`config.mk`:
```
export PLATFORM = ihp-sg13g2
export DESIGN_NAME = iir_lpf_scheduler
export DESIGN_NICKNAME = d
export VERILOG_FILES = /design/src/rtl/arkanoid_audio_pkg.sv /design/src/rtl/iir_mac_datapath.sv /design/src/rtl/iir_lpf_scheduler.sv
export SDC_FILE = /design/constraint.sdc
export NUM_CORES = 2
export LEC_CHECK = 0
export BUFFER_PORTS_ARGS = -buffer_cell sg13g2_buf_2
export CAP_MARGIN = 10
export CELL_PAD_IN_SITES_DETAIL_PLACEMENT = 1
export CELL_PAD_IN_SITES_GLOBAL_PLACEMENT = 2
export CORE_MARGIN = 20
export CORE_UTILIZATION = 37
export DETAILED_ROUTE_END_ITERATION = 12
export PLACE_DENSITY_LB_ADDON = 0.1
export REMOVE_ABC_BUFFERS = 1
export SKIP_LAST_GASP = 1
export SYNTH_ARGS = -nofsm -noshare
export SYNTH_HDL_FRONTEND = slang
export SYNTH_SLANG_ARGS = --single-unit
export TNS_END_PERCENT = 1
```
`constraint.sdc`:
```
create_clock -name clk -period 6.3 [get_ports clk]
set_input_delay 1.575 -clock clk [delete_from_list [all_inputs] [get_ports clk]]
set_output_delay 1.575 -clock clk [all_outputs]
set_load 0.02 [all_outputs]
```
`src/rtl/arkanoid_audio_pkg.sv`:
```
// Shared audio-path definitions: Q15 arithmetic widths, coefficient
// addresses, default low-pass coefficients and the IIR scheduler FSM states.
package arkanoid_audio_pkg;

  localparam int unsigned DATA_W    = 16;
  localparam int unsigned COEF_W    = 18;
  localparam int unsigned PROD_W    = DATA_W + COEF_W;
  localparam int unsigned ACC_W     = 36;
  localparam int unsigned Q15_SHIFT = 15;

  localparam logic [1:0] CFG_A2 = 2'd0;
  localparam logic [1:0] CFG_B1 = 2'd1;
  localparam logic [1:0] CFG_B2 = 2'd2;

  localparam int A2_DEFAULT = -18211;
  localparam int B1_DEFAULT = 7278;
  localparam int B2_DEFAULT = 7278;

  localparam logic signed [ACC_W-1:0] SAT_MAX = 36'sd32767;
  localparam logic signed [ACC_W-1:0] SAT_MIN = -36'sd32768;

  typedef enum logic [2:0] {
    ST_IDLE,
    ST_B1,
    ST_B2,
    ST_A2,
    ST_WB,
    ST_DONE
  } iir_state_e;

  typedef enum logic [1:0] {
    ACC_HOLD,
    ACC_LOAD,
    ACC_ADD,
    ACC_SUB
  } acc_op_e;

  // Arithmetic shift (floor toward -inf) followed by clamp to 16-bit range.
  function automatic logic signed [DATA_W-1:0] sat16(input logic signed [ACC_W-1:0] acc);
    logic signed [ACC_W-1:0] sh;
    sh = acc >>> Q15_SHIFT;
    if (sh > SAT_MAX) begin
      return 16'sh7FFF;
    end else if (sh < SAT_MIN) begin
      return 16'sh8000;
    end else begin
      return sh[DATA_W-1:0];
    end
  endfunction

endpackage

```
`src/rtl/iir_mac_datapath.sv`:
```
// Shared multiply-accumulate datapath for the IIR scheduler: operand select,
// one signed 18x16 multiplier, 36-bit accumulator and shift+saturate output.
module iir_mac_datapath
  import arkanoid_audio_pkg::*;
(
  input  logic                     clk,
  input  logic                     rst_n,
  input  acc_op_e                  op_i,
  input  logic signed [COEF_W-1:0] b1_i,
  input  logic signed [COEF_W-1:0] b2_i,
  input  logic signed [COEF_W-1:0] a2_i,
  input  logic signed [DATA_W-1:0] x_i,
  input  logic signed [DATA_W-1:0] x1_i,
  input  logic signed [DATA_W-1:0] y1_i,
  output logic signed [DATA_W-1:0] y_o
);

  logic signed [COEF_W-1:0] coef_sel;
  logic signed [DATA_W-1:0] data_sel;
  logic signed [PROD_W-1:0] prod;
  logic signed [ACC_W-1:0]  acc_q;
  logic signed [ACC_W-1:0]  acc_d;

  // Each accumulate step pairs one coefficient with one history tap.
  always_comb begin
    coef_sel = '0;
    data_sel = '0;
    unique case (op_i)
      ACC_LOAD: begin
        coef_sel = b1_i;
        data_sel = x_i;
      end
      ACC_ADD: begin
        coef_sel = b2_i;
        data_sel = x1_i;
      end
      ACC_SUB: begin
        coef_sel = a2_i;
        data_sel = y1_i;
      end
      default: begin
        coef_sel = '0;
        data_sel = '0;
      end
    endcase
  end

  assign prod = PROD_W'(coef_sel) * PROD_W'(data_sel);

  // Accumulator next-state: load, add or subtract the current product.
  always_comb begin
    acc_d = acc_q;
    unique case (op_i)
      ACC_LOAD: acc_d = ACC_W'(prod);
      ACC_ADD:  acc_d = acc_q + ACC_W'(prod);
      ACC_SUB:  acc_d = acc_q - ACC_W'(prod);
      default:  acc_d = acc_q;
    endcase
  end

  // Accumulator register.
  always_ff @(posedge clk or negedge rst_n) begin
    if (!rst_n) begin
      acc_q <= '0;
    end else begin
      acc_q <= acc_d;
    end
  end

  assign y_o = sat16(acc_q);

endmodule

```
`src/rtl/iir_lpf_scheduler.sv`:
```
// Time-multiplexed first-order IIR low-pass for NCH audio channels.
// Owns the sample-rate divider, the scheduling FSM, per-channel history and
// the pending/active coefficient registers; the arithmetic lives in
// iir_mac_datapath.
module iir_lpf_scheduler
  import arkanoid_audio_pkg::*;
#(
  parameter int unsigned NCH     = 3,
  parameter int unsigned DIV     = 256,
  parameter int          A2_INIT = A2_DEFAULT,
  parameter int          B1_INIT = B1_DEFAULT,
  parameter int          B2_INIT = B2_DEFAULT
) (
  input  logic                  clk,
  input  logic                  reset,
  input  logic                  en,
  input  logic [16*NCH-1:0]     in,
  input  logic                  cfg_we,
  input  logic [1:0]            cfg_addr,
  input  logic [COEF_W-1:0]     cfg_data,
  output logic [16*NCH-1:0]     out,
  output logic                  out_valid,
  output logic                  busy
);

  localparam int unsigned CNT_W = (DIV > 1) ? $clog2(DIV) : 1;
  localparam int unsigned CH_W  = (NCH > 1) ? $clog2(NCH) : 1;
  localparam logic [CNT_W-1:0] CNT_LAST = CNT_W'(DIV - 1);
  localparam logic [CH_W-1:0]  CH_LAST  = CH_W'(NCH - 1);

  localparam logic signed [COEF_W-1:0] A2_RST = COEF_W'(A2_INIT);
  localparam logic signed [COEF_W-1:0] B1_RST = COEF_W'(B1_INIT);
  localparam logic signed [COEF_W-1:0] B2_RST = COEF_W'(B2_INIT);

  // A full NCH-channel sequence plus its strobe must fit in one period.
  if (DIV < 4 * NCH + 2) begin : g_div_check
    $error("iir_lpf_scheduler: DIV must be at least 4*NCH+2");
  end

  logic [CNT_W-1:0] cnt_q, cnt_d;
  logic             strobe;

  iir_state_e       state_q, state_d;
  logic [CH_W-1:0]  ch_q, ch_d;
  acc_op_e          acc_op;

  logic signed [DATA_W-1:0] x_q  [NCH];
  logic signed [DATA_W-1:0] x_d  [NCH];
  logic signed [DATA_W-1:0] x1_q [NCH];
  logic signed [DATA_W-1:0] x1_d [NCH];
  logic signed [DATA_W-1:0] y1_q [NCH];
  logic signed [DATA_W-1:0] y1_d [NCH];

  logic signed [COEF_W-1:0] a2_pend_q, a2_pend_d;
  logic signed [COEF_W-1:0] b1_pend_q, b1_pend_d;
  logic signed [COEF_W-1:0] b2_pend_q, b2_pend_d;
  logic signed [COEF_W-1:0] a2_act_q, a2_act_d;
  logic signed [COEF_W-1:0] b1_act_q, b1_act_d;
  logic signed [COEF_W-1:0] b2_act_q, b2_act_d;

  logic [16*NCH-1:0]        out_q, out_d;

  logic signed [DATA_W-1:0] x_cur;
  logic signed [DATA_W-1:0] x1_cur;
  logic signed [DATA_W-1:0] y1_cur;
  logic signed [DATA_W-1:0] y_new;

  // Sample-rate divider: counts while en is high, holds its value otherwise.
  always_comb begin
    cnt_d = cnt_q;
    if (en) begin
      cnt_d = (cnt_q == CNT_LAST) ? '0 : cnt_q + CNT_W'(1);
    end
  end

  assign strobe = en && (cnt_q == CNT_LAST);

  // Coefficient staging: writes land in the pending set, last write wins.
  always_comb begin
    a2_pend_d = a2_pend_q;
    b1_pend_d = b1_pend_q;
    b2_pend_d = b2_pend_q;
    if (cfg_we) begin
      case (cfg_addr)
        CFG_A2:  a2_pend_d = cfg_data;
        CFG_B1:  b1_pend_d = cfg_data;
        CFG_B2:  b2_pend_d = cfg_data;
        default: ;
      endcase
    end
  end

  assign x_cur  = x_q[ch_q];
  assign x1_cur = x1_q[ch_q];
  assign y1_cur = y1_q[ch_q];

  // Scheduler next-state: capture on strobe, then B1/B2/A2/WB per channel.
  always_comb begin
    state_d  = state_q;
    ch_d     = ch_q;
    acc_op   = ACC_HOLD;
    x_d      = x_q;
    x1_d     = x1_q;
    y1_d     = y1_q;
    out_d    = out_q;
    a2_act_d = a2_act_q;
    b1_act_d = b1_act_q;
    b2_act_d = b2_act_q;
    unique case (state_q)
      ST_IDLE: begin
        if (strobe) begin
          for (int unsigned k = 0; k < NCH; k++) begin
            x_d[k] = in[16*k +: 16];
          end
          a2_act_d = a2_pend_q;
          b1_act_d = b1_pend_q;
          b2_act_d = b2_pend_q;
          ch_d     = '0;
          state_d  = ST_B1;
        end
      end
      ST_B1: begin
        acc_op  = ACC_LOAD;
        state_d = ST_B2;
      end
      ST_B2: begin
        acc_op  = ACC_ADD;
        state_d = ST_A2;
      end
      ST_A2: begin
        acc_op  = ACC_SUB;
        state_d = ST_WB;
      end
      ST_WB: begin
        y1_d[ch_q] = y_new;
        x1_d[ch_q] = x_cur;
        if (ch_q == CH_LAST) begin
          // out is loaded on the edge into DONE so it is already visible
          // in the same cycle that out_valid is asserted.
          for (int unsigned k = 0; k < NCH; k++) begin
            out_d[16*k +: 16] = y1_d[k];
          end
          state_d = ST_DONE;
        end else begin
          ch_d    = ch_q + CH_W'(1);
          state_d = ST_B1;
        end
      end
      ST_DONE: begin
        state_d = ST_IDLE;
      end
      default: begin
        state_d = ST_IDLE;
      end
    endcase
  end

  // All sequential state; reset returns to idle with cleared history.
  always_ff @(posedge clk or negedge reset) begin
    if (!reset) begin
      cnt_q     <= '0;
      state_q   <= ST_IDLE;
      ch_q      <= '0;
      x_q       <= '{default: '0};
      x1_q      <= '{default: '0};
      y1_q      <= '{default: '0};
      out_q     <= '0;
      a2_pend_q <= A2_RST;
      b1_pend_q <= B1_RST;
      b2_pend_q <= B2_RST;
      a2_act_q  <= A2_RST;
      b1_act_q  <= B1_RST;
      b2_act_q  <= B2_RST;
    end else begin
      cnt_q     <= cnt_d;
      state_q   <= state_d;
      ch_q      <= ch_d;
      x_q       <= x_d;
      x1_q      <= x1_d;
      y1_q      <= y1_d;
      out_q     <= out_d;
      a2_pend_q <= a2_pend_d;
      b1_pend_q <= b1_pend_d;
      b2_pend_q <= b2_pend_d;
      a2_act_q  <= a2_act_d;
      b1_act_q  <= b1_act_d;
      b2_act_q  <= b2_act_d;
    end
  end

  iir_mac_datapath u_mac (
    .clk   (clk),
    .rst_n (reset),
    .op_i  (acc_op),
    .b1_i  (b1_act_q),
    .b2_i  (b2_act_q),
    .a2_i  (a2_act_q),
    .x_i   (x_cur),
    .x1_i  (x1_cur),
    .y1_i  (y1_cur),
    .y_o   (y_new)
  );

  assign out       = out_q;
  assign out_valid = (state_q == ST_DONE);
  assign busy      = (state_q != ST_IDLE);

endmodule

```
==> metrics.log <==
INFO  metric post_drt_via_cell_ratio = between 5 and 6
INFO  metric wl_per_cell = around 30 um
INFO  metric crit_arrival = ~7400 ps
INFO  metric cpMaxStageDelayCell = sg13g2_dfrbpq_2
INFO  metric clock_sink_count = approximately 350
INFO  metric metal3WireLength = around 89,000 um
INFO  metric drv.max_cap_violation_count = 0
INFO  metric netlist.top_cell.by_area = sg13g2_dfrbpq_1
INFO  metric synth_xor_xnor_area_share = around an eighth
INFO  metric final_nets = 6,849
INFO  metric delay_of_the_slowest_critical_path_stage = between 200 and 250 ps
INFO  metric synth.yosys.seq_area_share = roughly a quarter
INFO  metric cell_family_contributing_the_most_delay_on_the_critical_path = compound AO/OA/AOI/OAI gates
INFO  metric route.detailed.drc = 0
INFO  metric routed_wirelength = approximately 200,000 um
INFO  metric setup.worst_path.end_class = flip-flop
INFO  metric power.density_cell_area = between 60 and 70 mW/mm^2
INFO  metric die_width = ~460 um
INFO  metric largest_family_of_logic_cells_by_synthesized_area = simple AND/OR/NAND/NOR gates
INFO  metric synth-compound-area-share = between 10% and 20%
INFO  metric total_power = 5.30 mW
INFO  metric clock_tree.buffer_depth = 3
INFO  metric final_critical_path_share_of_the_clock_period = 115%
INFO  metric worst_pin_slew = 734 ps
INFO  metric drtIter0Drc = about 2,000
INFO  metric synth.cells.most_frequent = sg13g2_o21ai_1 (572), sg13g2_nor2_1 (534), sg13g2_nand2_1 (519)
INFO  metric timing.final.ws_setup = -942 ps
INFO  metric post-route-min-period = 7240 ps
INFO  metric timing.critical_path.from_type = flip-flop
INFO  metric via_total_after_detailed_routing = 40,400
INFO  metric wl_metal2 = between 100,000 and 150,000 um
INFO  metric path_type_of_the_worst_min_delay_path = reg2reg
INFO  metric diodes = 0
INFO  metric synth_ff_type = sg13g2_dfrbpq_1
INFO  metric floorplan.tapcells = 0
INFO  metric result_of_the_run = finished with violations
INFO  metric cts_buffers = between 50 and 60
INFO  metric tritoncts = built
INFO  metric clkLatencyLatePin = around 310 ps
INFO  metric clock-skew-final = roughly 18 ps
INFO  metric globalRoute.totalOverflow = 0
INFO  metric worst-endpoint-required = 6460 ps
INFO  metric synthCells = a little over 5,000
INFO  metric ir_drop = 0.00367 V
INFO  metric initial_utilization = 37.6%
INFO  metric criticalPathCategory = reg2reg
INFO  metric design.die.area = roughly 0.21 mm^2
INFO  metric ys.warnings.count = 1
INFO  metric endpoints_failing_setup = 9
INFO  metric layout-drive-gt1-share = 10.2%
INFO  metric synth.avg_cell_area = 12.9 um^2
INFO  metric placeableCoreArea = about 0.18 mm^2
INFO  metric wl_metal4 = between 6000 and 7000 um
INFO  metric final_design_area_no_fill = slightly above 0.08 mm^2
INFO  metric port-buffer-count = between 100 and 150
INFO  metric hold_violations = 0
INFO  metric synth_mux_area_share = about 7.8%
INFO  metric place.detailed.hpwl = 172,000 um
INFO  metric synthMostInstantiatedCell = sg13g2_o21ai_1
INFO  metric synth-simple-area-share = between 20% and 30%
INFO  metric grt_pass1_vias = approximately 42,000
INFO  metric yosysUniqueCellTypes = 37
INFO  metric grt_setup_unrepaired = true
INFO  metric die_height = about 460 um
INFO  metric syn2layout_area_growth = 25.6%
INFO  metric post_synth_main_area_contributors = sg13g2_dfrbpq_1 (26%), sg13g2_xnor2_1 (10%), sg13g2_o21ai_1 (7.9%)
INFO  metric max_fanout_violation_count = 0
INFO  metric register_bit_total_from_synthesis = roughly 350
INFO  metric achievable-frequency = 138 MHz
INFO  metric io-pin-count = roughly 120
INFO  metric max_slew_margin = a little over two thirds
INFO  metric worst_setup_hold_path_clk_slew = approximately 30 ps
INFO  metric gr-usage-all-layers = approximately an eighth
INFO  metric netlist_area = between 0.06 and 0.07 mm^2
INFO  metric grt_antenna_before_repair = 0
INFO  metric cts.hold.buffers_added = 0
INFO  metric critPathBufInv = 18
INFO  metric cp_max_fo = 8
INFO  metric path_common_cell = sg13g2_o21ai_1
INFO  metric final-max-slew-violation-count = 0
INFO  metric placement_rows = between 100 and 150
INFO  metric dr.pass1.iters = 7
INFO  metric grt_pass1_wl = 304,000 um
INFO  metric clk_root_buffer_cell = sg13g2_buf_16
INFO  metric htree_levels = 3
INFO  metric globalplace.congestion = 0.523
INFO  metric route.antenna.remaining_nets = 0
INFO  metric failing_checks = setup timing
INFO  metric synthDominantCellAreaShare = approximately a quarter
INFO  metric grt_max_degree = 9
INFO  metric dpl-instance-area = 0.0785 mm^2
INFO  metric total_leakage_power = approximately 5500 nW
INFO  metric finalCoreUtilization = between 40% and 50%
==> repair_timing <==
action                                  4_1_cts  5_1_grt
resized for setup                           114        5
gates cloned                                  0        0
setup buffers                                94       11
endpoints found under the setup margin       11       15
pin swaps                                   150       21
==> report_power, final <==
| group | switching, mW | internal, mW |
|---|---|---|
| clock network | 0.697 | 1.36 |
| registers | 0.0309 | 3.10 |
| logic | 0.0597 | 0.0484 |
==> cells by family (layout without fill, tap and decap cells) <==
| group | Yosys count | count (layout) |
|---|---|---|
| DFF | 349 | 349 |
| buffers and inverters | 720 | 2420 |
| AOI/OAI and AO/OA | 1275 | 1275 |
| and+or+nand+nor | 1866 | 1866 |
| muxes | 269 | 269 |
| xor gates and xnor gates | 601 | 601 |
==> worst reg2reg max path, delay by kind of cell, from the launching register on <==
kind | cells | stage delay (ps)
flops | 1 | 210
buf+inv | 18 | 1820
compound gates | 18 | 2200
xor+xnor | 7 | 1140
mux | 2 | 330
simple gates | 11 | 1410
==> path summary, 6_finish.rpt <==
kind	depth (start not counted)	slack, ps	endpoint	start
max in group asynchronous	6	3410	a2_pend_q[11]	reset
max	56	-940	u_mac.acc_q[34]	ch_q[0]
min reg2reg	1	280	cnt_q[2]	cnt_q[2]
min	1	280	cnt_q[2]	cnt_q[2]
max reg2reg	56	-940	u_mac.acc_q[34]	ch_q[0]
min in group asynchronous	1	1530	out[40]	reset
==> layer usage <==
layer	vias to the layer above	share of wire, %	global-route usage [%]
Metal4	10	3.2	0.424
Metal5	-	0.039	0
Metal1	20900	-	-
Metal2	18800	53	29.5
Metal3	699	44	19.2
==> cell usage in the layout (no fill, tap or decap), types with 62 or more instances in the layout <==
master	count
sg13g2_buf_1	1705
sg13g2_o21ai_1	572
sg13g2_nor2_1	527
sg13g2_nand2_1	512
sg13g2_xnor2_1	453
sg13g2_buf_2	372
sg13g2_dfrbpq_1	347
sg13g2_a21oi_1	342
sg13g2_mux2_1	251
sg13g2_a21o_1	151
sg13g2_xor2_1	148
sg13g2_nand3_1	118
sg13g2_a22oi_1	111
sg13g2_inv_1	106
sg13g2_nand2b_1	105
sg13g2_and2_1	103
sg13g2_buf_8	100
sg13g2_nor3_1	86
sg13g2_nor2b_1	82
sg13g2_a221oi_1	77
sg13g2_buf_4	73
sg13g2_buf_16	62
==> layout make-up <==
| type | instances | area, um^2 |
|---|---|---|
| fill | 13100 | 92500 |
| multi-input combinational | 4011 | 42900 |
| timing repair buffer | 2253 | 19300 |
| sequential | 349 | 17100 |
| clock buffer | 59 | 2680 |
| inverter | 108 | 591 |
==> through the flow <==
stage          cells  setup TNS, ps  worst slack, ps  hold slack, ps
2_1_floorplan   4468        -109380            -2730             260
3_3_place_gp    6618          -4980             -845             269
3_5_place_dp    6619          -7740            -1210             275
4_1_cts         6769          -4220             -761             281
5_1_grt         6780         -12420            -1540             295
6_report        6780          -5360             -942             277
==> sequential cells by signal, indices dropped and copies added, names as in the netlist, 3 cells and up <==
register / count
b1_act_q: 18
cnt_q: 8
b2_pend_q: 18
b1_pend_q: 18
state_q: 3
out: 48
x_q: 48
a2_pend_q: 18
y1_q: 48
b2_act_q: 18
u_mac.acc_q: 36
a2_act_q: 18
x1_q: 48
(Power assumes the default switching activity.)
